==> config.mk <==
export PLATFORM = ihp-sg13g2
export DESIGN_NAME = wb_mem_arbiter
export DESIGN_NICKNAME = d
export VERILOG_FILES = /design/src/rtl/wb_arb_pkg.sv /design/src/rtl/wb_arb_watchdog.sv /design/src/rtl/wb_mem_arbiter.sv
export SDC_FILE = /design/constraint.sdc
export NUM_CORES = 1
export LEC_CHECK = 0
export BUFFER_PORTS_ARGS = -buffer_cell sg13g2_buf_2
export CORE_ASPECT_RATIO = 1.1
export CORE_UTILIZATION = 32
export CTS_CLUSTER_DIAMETER = 100
export DETAILED_ROUTE_END_ITERATION = 12
export PLACE_DENSITY = 0.95
export SETUP_SLACK_MARGIN = 0.1
export SYNTH_ARGS = -nofsm -noshare
export SYNTH_HDL_FRONTEND = slang
export SYNTH_HIERARCHICAL = 1
export SYNTH_SLANG_ARGS = --single-unit
export TNS_END_PERCENT = 1
==> constraint.sdc <==
create_clock -name clk -period 1.8 [get_ports clk]
set_clock_uncertainty 0.05 [all_clocks]
set_input_delay 0.09 -clock clk [delete_from_list [all_inputs] [get_ports clk]]
set_output_delay 0.09 -clock clk [all_outputs]
set_load 0.01 [all_outputs]
==> src/rtl/wb_arb_pkg.sv <==
// Shared types for the two-master Wishbone memory arbiter.
package wb_arb_pkg;

    typedef enum logic [1:0] {
        IDLE  = 2'd0,
        BUSY0 = 2'd1,
        BUSY1 = 2'd2
    } arb_state_t;

    localparam logic M0 = 1'b0;  // fetch master
    localparam logic M1 = 1'b1;  // load/store master

endpackage

==> src/rtl/wb_arb_watchdog.sv <==
// Counts strobed cycles without ack; pulses err on the cycle the budget runs out.
module wb_arb_watchdog #(
    parameter int TIMEOUT = 16
) (
    input  logic clk,
    input  logic reset,
    input  logic active,
    input  logic ack,
    input  logic clear,
    output logic err
);

    localparam int CW = (TIMEOUT > 2) ? $clog2(TIMEOUT) : 1;
    localparam logic [CW-1:0] LAST = CW'(TIMEOUT - 1);

    logic [CW-1:0] count;
    logic          hit;

    // An ack arriving on the last allowed cycle suppresses the error.
    assign hit = active & ~ack & (count == LAST);
    assign err = hit;

    always_ff @(posedge clk or posedge reset) begin
        if (reset) begin
            count <= '0;
        end else if (clear || !active || ack || hit) begin
            count <= '0;
        end else begin
            count <= count + 1'b1;
        end
    end

endmodule

==> src/rtl/wb_mem_arbiter.sv <==
// Round-robin arbiter letting fetch (m0) and load/store (m1) share one memory slave port.
module wb_mem_arbiter
    import wb_arb_pkg::*;
#(
    parameter int DW      = 32,
    parameter int AW      = 32,
    parameter int TIMEOUT = 16
) (
    input  logic          clk,
    input  logic          reset,
    input  logic          m0_cyc,
    input  logic          m0_stb,
    input  logic          m0_we,
    input  logic [AW-1:0] m0_adr,
    input  logic [DW-1:0] m0_dat_w,
    output logic [DW-1:0] m0_dat_r,
    output logic          m0_ack,
    output logic          m0_err,
    input  logic          m1_cyc,
    input  logic          m1_stb,
    input  logic          m1_we,
    input  logic [AW-1:0] m1_adr,
    input  logic [DW-1:0] m1_dat_w,
    output logic [DW-1:0] m1_dat_r,
    output logic          m1_ack,
    output logic          m1_err,
    output logic          s_cyc,
    output logic          s_stb,
    output logic          s_we,
    output logic [AW-1:0] s_adr,
    output logic [DW-1:0] s_dat_w,
    input  logic [DW-1:0] s_dat_r,
    input  logic          s_ack,
    output logic          core_select
);

    arb_state_t state, next_state;
    logic       prio, owner;
    logic       gnt_cyc, gnt_stb, gnt_ack, wd_err;

    always_comb begin
        next_state = state;
        case (state)
            IDLE: begin
                if (m0_cyc && m1_cyc)  next_state = (prio == M1) ? BUSY1 : BUSY0;
                else if (m0_cyc)       next_state = BUSY0;
                else if (m1_cyc)       next_state = BUSY1;
            end
            // Owner keeps the grant until it drops cyc; no preemption.
            BUSY0:   if (!m0_cyc) next_state = m1_cyc ? BUSY1 : IDLE;
            BUSY1:   if (!m1_cyc) next_state = m0_cyc ? BUSY0 : IDLE;
            default: next_state = IDLE;
        endcase
    end

    always_ff @(posedge clk or posedge reset) begin
        if (reset) begin
            state <= IDLE;
            prio  <= M0;
            owner <= M0;
        end else begin
            state <= next_state;
            if (next_state == BUSY0 && state != BUSY0) begin
                owner <= M0;
                prio  <= M1;
            end else if (next_state == BUSY1 && state != BUSY1) begin
                owner <= M1;
                prio  <= M0;
            end
        end
    end

    always_comb begin
        s_cyc   = 1'b0;
        s_stb   = 1'b0;
        s_we    = 1'b0;
        s_adr   = '0;
        s_dat_w = '0;
        case (state)
            BUSY0: begin
                s_cyc   = m0_cyc;
                s_stb   = m0_stb;
                s_we    = m0_we;
                s_adr   = m0_adr;
                s_dat_w = m0_dat_w;
            end
            BUSY1: begin
                s_cyc   = m1_cyc;
                s_stb   = m1_stb;
                s_we    = m1_we;
                s_adr   = m1_adr;
                s_dat_w = m1_dat_w;
            end
            default: ;
        endcase
    end

    // Gating on cyc drops any stray slave ack during the release cycle.
    assign gnt_cyc = s_cyc;
    assign gnt_stb = s_stb;
    assign gnt_ack = s_ack & gnt_cyc & gnt_stb;

    assign m0_ack      = gnt_ack & (state == BUSY0);
    assign m1_ack      = gnt_ack & (state == BUSY1);
    assign m0_err      = wd_err & (state == BUSY0);
    assign m1_err      = wd_err & (state == BUSY1);
    assign m0_dat_r    = s_dat_r;
    assign m1_dat_r    = s_dat_r;
    assign core_select = owner;

    wb_arb_watchdog #(.TIMEOUT(TIMEOUT)) u_watchdog (
        .clk    (clk),
        .reset  (reset),
        .active (gnt_cyc & gnt_stb),
        .ack    (s_ack),
        .clear  (next_state != state),
        .err    (wd_err)
    );

endmodule

==> impl_metrics.json, run 1 <==
{
  "wire_per_inst_um": 26.9,
  "clock_sinks": 8,
  "cp.arrival_ns": 1.27,
  "die_h_um": 131,
  "insertion_delay_ns": 0.16,
  "via_per_inst": 5.16,
  "start_util": 0.340,
  "place_congestion": 0.653,
  "firstDrtPassIters": 4,
  "setup_ws_ns": 0.393,
  "syn2layout_area_growth_pct": 50.6,
  "worstHoldPathType": "input port to flip-flop",
  "path_clk_slew_ns": 0.03,
  "path_cells": "nor2b_2 -> nand3_1 -> nand2_1 -> nor2b_1 -> nand2_1 -> nor2_1 -> and2_1 -> buf_2",
  "crit_top_cell": "nand2_1",
  "grt_pass1_wl_um": 15700,
  "critPathMaxStageDelay_ns": 0.20,
  "postCtsSetupBuffers": 0,
  "holdWs_ns": 0.0636,
  "yosys.area_share.simple": 0.106,
  "synthTopCellsByArea": "a22oi_1, buf_1, inv_1",
  "synth.yosys.seq_area_share": 0.147,
  "grt_use_total": 0.0884,
  "num_vias": 2191,
  "ant_nets": 0,
  "avgSynthCellArea_um2": 9.76,
  "critPathBufInv": 1,
  "power_density_nw_per_um2": 243,
  "status": "complete, no violations",
  "drt_wl_total_um": 11400,
  "grt_pass1_vias": 2165,
  "synth_area_um2": 2670,
  "drive_above_1_share": 0.506,
  "synth_compound_area_frac": 0.301,
  "cpMaxStageDelayCell": "dfrbpq_1",
  "design.portCount": 305,
  "ctsHoldBuffers": 0,
  "diodes": 0,
  "synthMuxAreaShare": 0,
  "synth.largest_area_cell": "a22oi_1",
  "syn-num-nets": 442,
  "cp-end-kind": "primary output",
  "rrSetupSlack_ns": 0.67,
  "n_tap_cell": 0,
  "core-area_um2": 7840,
  "placed_cells": 422,
  "hpwl_um": 10200,
  "dp_slack_ns": 0.579,
  "slew_viol_final": 0,
  "h-tree-depth": 1,
  "wl_metal3_um": 5500,
  "antenna_found_initial": 0,
  "fin_tns_setup_ns": 0,
  "synthXorXnorAreaFrac": 0.0164,
  "rsz0062_at_grt": "no",
  "cts_tree": "built",
  "path_delay_family": "simple AND/OR/NAND/NOR gates",
  "place.port_buffers": 208,
  "synth_cell_types": 22,
  "synth_comb_area_leader": "buffers and inverters",
  "drc": 0,
  "synth_top_area_frac": 0.277,
  "hold_violations": 0,
  "die_w_um": 122,
  "grt_overflow": 0,
  "cp_max_fo": 8,
  "route.metal4.wl_um": 217,
  "setup_viol": 0,
  "tightest_slew_ns": 0.197,
  "power.leakage_nw": 271,
  "period_needed_ns": 1.41,
  "start_kind": "flip-flop",
  "die_area_um2": 15900,
  "instances_no_fill": 425,
  "synth_cells": 273,
  "grt_max_degree": 9,
  "ys_warn_count": 4,
  "finalPower_w": 0.000976,
  "fillers": 470,
  "cts_resized": 0,
  "period_share": 0.782,
  "drv_fanout": 0,
  "ys_seq_elements": 8,
  "cts_root_buf": "buf_4",
  "num_rows": 24,
  "ir_worst_vdd_uv": 2370,
  "wl_metal2_um": 5720,
  "path_class": "flip-flop to primary output",
  "drv_cap": 0,
  "worst_ep_required_time_ns": 1.66,
  "max_clock_freq_mhz": 711,
  "relSlewSlack": 0.921,
  "drt-initial-drc-count": 191,
  "nNetsFinal": 596,
  "max-clock-path-buffers": 2,
  "numCtsBuffers": 3
}
cell usage after synthesis:
master,instances
a22oi_1,68
dfrbpq_1,8
buf_2,6
nor2b_1,4
nand2_1,6
buf_4,4
buf_8,7
nand3b_1,1
nor2_1,8
xnor2_1,1
or2_1,3
a21oi_1,6
and2_1,2
nor2b_2,2
nand2b_1,1
nor3_1,1
nand2b_2,1
nand3_1,3
inv_1,74
o21ai_1,1
buf_1,64
xor2_1,2
path summary, 6_finish.rpt:
| kind | from | to | depth (start not counted) |
|---|---|---|---|
| hold reg to reg | core_select$_DFFE_PP0P_ | core_select$_DFFE_PP0P_ | 2 |
| max in group asynchronous | reset | prio$_DFFE_PP0P_ | 2 |
| hold / removal | m1_cyc | prio$_DFFE_PP0P_ | 2 |
| setup reg to reg | state[0]$_DFF_PP0_ | u_watchdog/count[2]$_DFF_PP0_ | 6 |
| min in group asynchronous | reset | u_watchdog/count[1]$_DFF_PP0_ | 2 |
| setup / recovery | state[1]$_DFF_PP0_ | m0_err | 8 |
power breakdown:
part | internal [W] | total [W] | switching, W
Combinational | 0.000291 | 0.000607 | 0.000316
Clock | 0.0000608 | 0.0000986 | 0.0000375
Sequential | 0.000262 | 0.000270 | 0.00000870
state kept, by name, summed over array words and instances, names as in the netlist:
register,cells
state,2
u_watchdog/count,4
core_select,1
prio,1
per-layer routing:
layer,vias up,GRT usage,share of wire
Metal5,-,0,0.00035
Metal1,1127,-,-
Metal2,997,0.206,0.50
Metal4,2,0.00395,0.019
Metal3,65,0.148,0.48
area by class of cell:
| class | instances | area [um^2] | share of cell area |
|---|---|---|---|
| clock buffers | 3 | 43.5 | 0.0108 |
| inverters | 74 | 403 | 0.100 |
| multi-input cells | 110 | 1130 | 0.281 |
| flip-flops and latches | 8 | 392 | 0.0976 |
| repair buffers | 230 | 2050 | 0.510 |
metrics by stage:
step,utilization,cell area [um^2]
after floorplan,-,2670
final,0.512,4020
after global placement,0.507,3970
after CTS,0.512,4020
after detailed placement,0.507,3970
after global routing,0.512,4020
cell usage in the layout, fill, tap and decap left out, drive strengths merged, types with 2 or more instances in the layout:
cell type  count
or2            3
dfrbpq         8
nand2          6
a22oi         68
nor2           8
and2           2
nand3          3
buf          233
inv           74
nor2b          6
nand2b         2
a21oi          6
xor2           2
logic make-up after synthesis:
| family | Yosys count |
|---|---|
| buffers and inverters | 155 |
| DFF | 8 |
| xor gates and xnor gates | 3 |
| AOI/OAI and AO/OA | 75 |
| and+or+nand+nor | 32 |
Note: power is estimated with default switching activity, not from simulation.
==> inputs of run 2 (changes only) <==
--- a/config.mk
+++ b/config.mk
@@ -7,10 +7,10 @@
 export LEC_CHECK = 0
 export BUFFER_PORTS_ARGS = -buffer_cell sg13g2_buf_2
 export CORE_ASPECT_RATIO = 1.1
-export CORE_UTILIZATION = 32
+export CORE_UTILIZATION = 30
 export CTS_CLUSTER_DIAMETER = 100
 export DETAILED_ROUTE_END_ITERATION = 12
-export PLACE_DENSITY = 0.95
+export PLACE_DENSITY = 0.91
 export SETUP_SLACK_MARGIN = 0.1
 export SYNTH_ARGS = -nofsm -noshare
 export SYNTH_HDL_FRONTEND = slang
==> constraint.sdc (replaced) <==
create_clock -name clk -period 1.5 [get_ports clk]
set_clock_uncertainty 0.05 [all_clocks]
set_input_delay 0.075 -clock clk [delete_from_list [all_inputs] [get_ports clk]]
set_output_delay 0.075 -clock clk [all_outputs]
set_load 0.01 [all_outputs]
==> run 2 against run 1 <==
Compared with the run above: critical path depth down 1; first-iteration DRC count down 31%; non-clock buffer count up 3; count of clock-buffer cells in the layout unchanged; utilization down 3.3 points; global-route usage down 0.35 points; via count up 0.64%; critical endpoint is now s_dat_w[21]; largest power group unchanged; highest routed layer unchanged.
==> impl_metrics.json, run 2 (same netlist as run 1, synthesis figures left out) <==
{
  "status": "complete, no violations",
  "drt_wl_total_um": 11200,
  "start_util": 0.316,
  "syn2layout_area_growth_pct": 51.8,
  "power_density_nw_per_um2": 290,
  "die_w_um": 125,
  "drv_cap": 0,
  "mostFrequentLayoutCells": "buf_2, inv_1, a22oi_1",
  "slew_viol_final": 0,
  "p_int_w": 0.000743,
  "core-area_um2": 8440,
  "wire_per_inst_um": 26.2,
  "path_class": "flip-flop to primary output",
  "rr_endpoint": "u_watchdog/count[1]$_DFF_PP0_",
  "r2r_cells": 6,
  "cts_tree": "built",
  "worstHoldPathCells": 3,
  "top_register": "u_watchdog/count",
  "cp-end-kind": "primary output",
  "period_share": 0.880,
  "p_seq_frac": 0.277,
  "reg.largest.list": "u_watchdog/count: 4 flops, state: 2 flops",
  "clock_sinks": 8,
  "hold_violations": 0,
  "die_area_um2": 16700,
  "path_clk_slew_ns": 0.04,
  "fin_tns_setup_ns": 0,
  "postCtsSetupBuffers": 0,
  "n_tap_cell": 0,
  "place.port_buffers": 208,
  "max-clock-path-buffers": 2,
  "cts_root_buf": "buf_4",
  "power.leakage_nw": 305,
  "clkPwrFrac": 0.103,
  "power_frac_comb": 0.620,
  "relSlewSlack": 0.925,
  "nNetsFinal": 599,
  "power_switching_w": 0.000431,
  "num_rows": 25,
  "tightest_slew_ns": 0.189,
  "cp_max_fo": 8,
  "grt_overflow": 0,
  "firstDrtPassIters": 5,
  "drive_above_1_share": 0.512,
  "worst_ep_required_time_ns": 1.37,
  "grt_max_degree": 9,
  "max_clock_freq_mhz": 758,
  "largest_register_ffs": 4,
  "utilization": 0.480,
  "swShare": 0.367,
  "final_common_cell": "buf_2",
  "r2r-start": "state[0]$_DFF_PP0_",
  "ir_worst_vdd_uv": 2100,
  "cp.arrival_ns": 1.19,
  "die_h_um": 134,
  "drc": 0,
  "grt_pass1_wl_um": 15700,
  "hpwl_um": 10100,
  "diodes": 0,
  "design.portCount": 305,
  "via_per_inst": 5.15,
  "insertion_delay_ns": 0.16,
  "finalPower_w": 0.00117,
  "start_kind": "flip-flop",
  "antenna_found_initial": 0,
  "ant_nets": 0,
  "grt_use_total": 0.0849,
  "h-tree-depth": 1,
  "setup_viol": 0,
  "hold_end": "state[0]$_DFF_PP0_",
  "place_congestion": 0.610,
  "grt_pass1_vias": 2158,
  "hp-start": "m0_cyc",
  "num_vias": 2205,
  "rsz0062_at_grt": "yes",
  "worstHoldPathType": "input port to flip-flop",
  "drv_fanout": 0,
  "rrSetupSlack_ns": 0.44,
  "numCtsBuffers": 3,
  "drt-initial-drc-count": 132,
  "period_needed_ns": 1.32
}
run 2: cell count changes in the layout (fill, tap and decap cells not counted):
cell	change
nor2b_1	-1
buf_2	+3
nor2b_2	+1
run 2: worst max path at each step:
stage / from / end / cells after the start
after floorplan: state[1]$_DFF_PP0_ / m0_err / 10
after global placement: state[0]$_DFF_PP0_ / s_dat_w[17] / 6
after detailed placement: state[1]$_DFF_PP0_ / m0_err / 9
after CTS: state[1]$_DFF_PP0_ / m0_err / 9
after global routing: state[1]$_DFF_PP0_ / s_adr[17] / 7
final: state[1]$_DFF_PP0_ / s_dat_w[21] / 7
run 2: stage by stage:
stage          instance area [um^2]  std cells  setup slack, ns  hold WS, ns
2_1_floorplan                  2670        273            0.342       0.0967
3_3_place_gp                   4000        425            0.365        0.100
3_5_place_dp                   4000        425            0.347        0.100
4_1_cts                        4040        428            0.152       0.0473
5_1_grt                        4050        428           0.0778       0.0593
6_report                       4050        428            0.180       0.0531
run 2: power groups by stage:
stage                     sequential (W)  clock (W)  combinational, W
final                           0.000325   0.000121          0.000728
after global routing            0.000326   0.000132          0.000797
after CTS                       0.000325   0.000123          0.000727
after detailed placement        0.000327          0          0.000724
after global placement          0.000327          0          0.000706
after floorplan                 0.000326          0          0.000451
run 2: cell type report:
cell class,count,area [um^2]
fill,523,4390
timing repair buffer,233,2080
multi-input combinational,110,1130
inverter,74,403
sequential,8,392
clock buffer,3,43.5
run 2: repair_timing:
item	CTS	global route
gates resized for setup	0	2
setup endpoints to repair	0	18
hold buffers	0	0
run 2: worst max-delay path, stage by stage (launching register included):
cell and delay (ns):
dfrbpq_1 0.20, nor2b_2 0.13, buf_2 0.13, buf_2 0.13
buf_1 0.17, a22oi_1 0.11, inv_1 0.06, buf_2 0.09
run 2: per-layer routing:
layer   vias to the layer above  share of wire  GRT usage  routed length [um]
Metal3                       76           0.49      0.144                5460
Metal1                     1136              -          -                   -
Metal2                      991           0.48      0.201                5420
Metal5                        -        0.00071          0                   8
Metal4                        2          0.027    0.00116                 299
==> inputs of run 3 (changes only) <==
==> constraint.sdc (replaced) <==
create_clock -name clk -period 1.5 [get_ports clk]
set_clock_uncertainty 0.05 [all_clocks]
set_input_delay 0.225 -clock clk [delete_from_list [all_inputs] [get_ports clk]]
set_output_delay 0.225 -clock clk [all_outputs]
set_load 0.01 [all_outputs]
==> run 3 against run 2 <==
Compared with the run above: first-iteration DRC count is 6.8% lower; sequential share of layout area is 0.31 points lower; count of clock-buffer cells in the layout unchanged; largest cell class unchanged; largest power group unchanged.
==> impl_metrics.json, run 3 (same netlist as run 1, synthesis figures left out) <==
{
  "h-tree-depth": 1,
  "power_density_nw_per_um2": 290,
  "place_congestion": 0.607,
  "path_class": "flip-flop to primary output",
  "cts_root_buf": "buf_4",
  "grt_pass1_vias": 2242,
  "die_h_um": 134,
  "final_common_cell": "buf_2",
  "nNetsFinal": 608,
  "grt_use_metal2": 0.206,
  "n_tap_cell": 0,
  "ant_nets": 0,
  "hp-start": "m0_cyc",
  "slew_viol_final": 0,
  "place.port_buffers": 208,
  "cpMaxStageDelayCell": "dfrbpq_2",
  "largest_register_ffs": 4,
  "max-clock-path-buffers": 2,
  "worstHoldPathCells": 2,
  "cts_tree": "built",
  "r2r-start": "state[1]$_DFF_PP0_",
  "drt_wl_total_um": 11600,
  "worst_ep_required_time_ns": 1.22,
  "top_usage_layer": "Metal2",
  "critPathBufInv": 7,
  "rsz0062_at_grt": "yes",
  "period_share": 0.977,
  "drt-initial-drc-count": 123,
  "drv_fanout": 0,
  "p_seq_frac": 0.269,
  "wire_per_inst_um": 26.5,
  "mostFrequentLayoutCells": "buf_2, inv_1, a22oi_1",
  "top_register": "u_watchdog/count",
  "gr-usage-metal4": 0.00116,
  "cp-end-kind": "primary output",
  "clock_sinks": 8,
  "place_area_um2": 4000,
  "critPathMaxStageDelay_ns": 0.19,
  "ctsHoldBuffers": 0,
  "grt_pass1_wl_um": 16300,
  "grt_overflow": 0,
  "num_rows": 25,
  "fin_tns_setup_ns": 0,
  "rrSetupSlack_ns": 0.37,
  "die_area_um2": 16700,
  "num_vias": 2274,
  "r2r_cells": 7,
  "firstDrtPassIters": 4,
  "use_metal3": 0.152,
  "diodes": 0,
  "hold_end": "core_select$_DFFE_PP0P_",
  "p_int_w": 0.000776,
  "rr_endpoint": "u_watchdog/count[3]$_DFF_PP0_",
  "max_clock_freq_mhz": 682,
  "design.portCount": 305,
  "crit_top_cell": "buf_1",
  "die_w_um": 125,
  "drv_cap": 0,
  "status": "complete, no violations",
  "cp_max_fo": 4,
  "holdWs_ns": 0.207,
  "path_cells": "nor2b_2 -> nand3_1 -> buf_1 -> buf_1 -> buf_1 -> buf_1 -> buf_1 -> buf_2 -> nor2_2 -> buf_2",
  "hpwl_um": 10200,
  "antenna_found_initial": 0,
  "grt_max_degree": 9,
  "ir_worst_vdd_uv": 3300,
  "power_switching_w": 0.000440,
  "path_clk_slew_ns": 0.03,
  "swShare": 0.362,
  "final_cell_area_um2": 4200,
  "start_kind": "flip-flop",
  "power.leakage_nw": 297,
  "power_frac_comb": 0.636,
  "drc": 0,
  "setup_viol": 0,
  "reg.largest.list": "u_watchdog/count: 4 flops, state: 2 flops",
  "relSlewSlack": 0.932,
  "start_util": 0.316,
  "via_per_inst": 5.20,
  "clkPwrFrac": 0.095,
  "hold_violations": 0,
  "grt_use_total": 0.0883,
  "drive_above_1_share": 0.540,
  "core-area_um2": 8440,
  "worstHoldPathType": "input port to flip-flop",
  "path_delay_family": "buffers and inverters",
  "insertion_delay_ns": 0.16,
  "numCtsBuffers": 3,
  "cp.arrival_ns": 1.19,
  "period_needed_ns": 1.47,
  "syn2layout_area_growth_pct": 57.5,
  "tightest_slew_ns": 0.170
}
run 3: timing repair:
action                     CTS  global route
setup endpoints to repair   30            54
pin swaps                    1             5
gates resized for setup     12            16
setup buffers                8             1
run 3: how the worst max path moves through the flow:
stage | from | endpoint | slack, ns | depth (start not counted)
6_report | state[1]$_DFF_PP0_ | m1_ack | 0.03 | 10
4_1_cts | state[1]$_DFF_PP0_ | m1_ack | 0.09 | 10
3_5_place_dp | state[0]$_DFF_PP0_ | s_adr[6] | 0.07 | 8
5_1_grt | state[1]$_DFF_PP0_ | m1_ack | -0.03 | 10
2_1_floorplan | state[1]$_DFF_PP0_ | m0_err | 0.19 | 10
3_3_place_gp | m0_stb | m1_err | 0.23 | 9
run 3: through the flow:
stage,util,worst slack (ns),cells,power [W]
6_report,0.498,0.0340,437,0.00122
3_3_place_gp,0.472,0.225,424,0.00103
2_1_floorplan,-,0.192,273,0.000778
4_1_cts,0.490,0.0891,436,0.00119
3_5_place_dp,0.474,0.0709,426,0.00105
5_1_grt,0.498,-0.0333,437,0.00130
run 3: routing by layer:
layer / part of all wire / wire (um)
Metal3: 0.49 / 5620
Metal5: 0 / 0
Metal2: 0.49 / 5660
Metal4: 0.026 / 304
run 3: cell type report:
class | instances | area (um^2)
inverter | 74 | 403
fill | 521 | 4240
clock buffer | 3 | 43.5
timing repair buffer | 242 | 2220
multi-input combinational | 110 | 1140
sequential | 8 | 394
run 3: power by group through the flow:
stage / Sequential (W) / Clock (W) / Combinational [W]
6_report: 0.000327 / 0.000116 / 0.000774
5_1_grt: 0.000328 / 0.000126 / 0.000842
4_1_cts: 0.000328 / 0.000119 / 0.000746
3_5_place_dp: 0.000329 / 0 / 0.000724
3_3_place_gp: 0.000328 / 0 / 0.000702
2_1_floorplan: 0.000326 / 0 / 0.000451
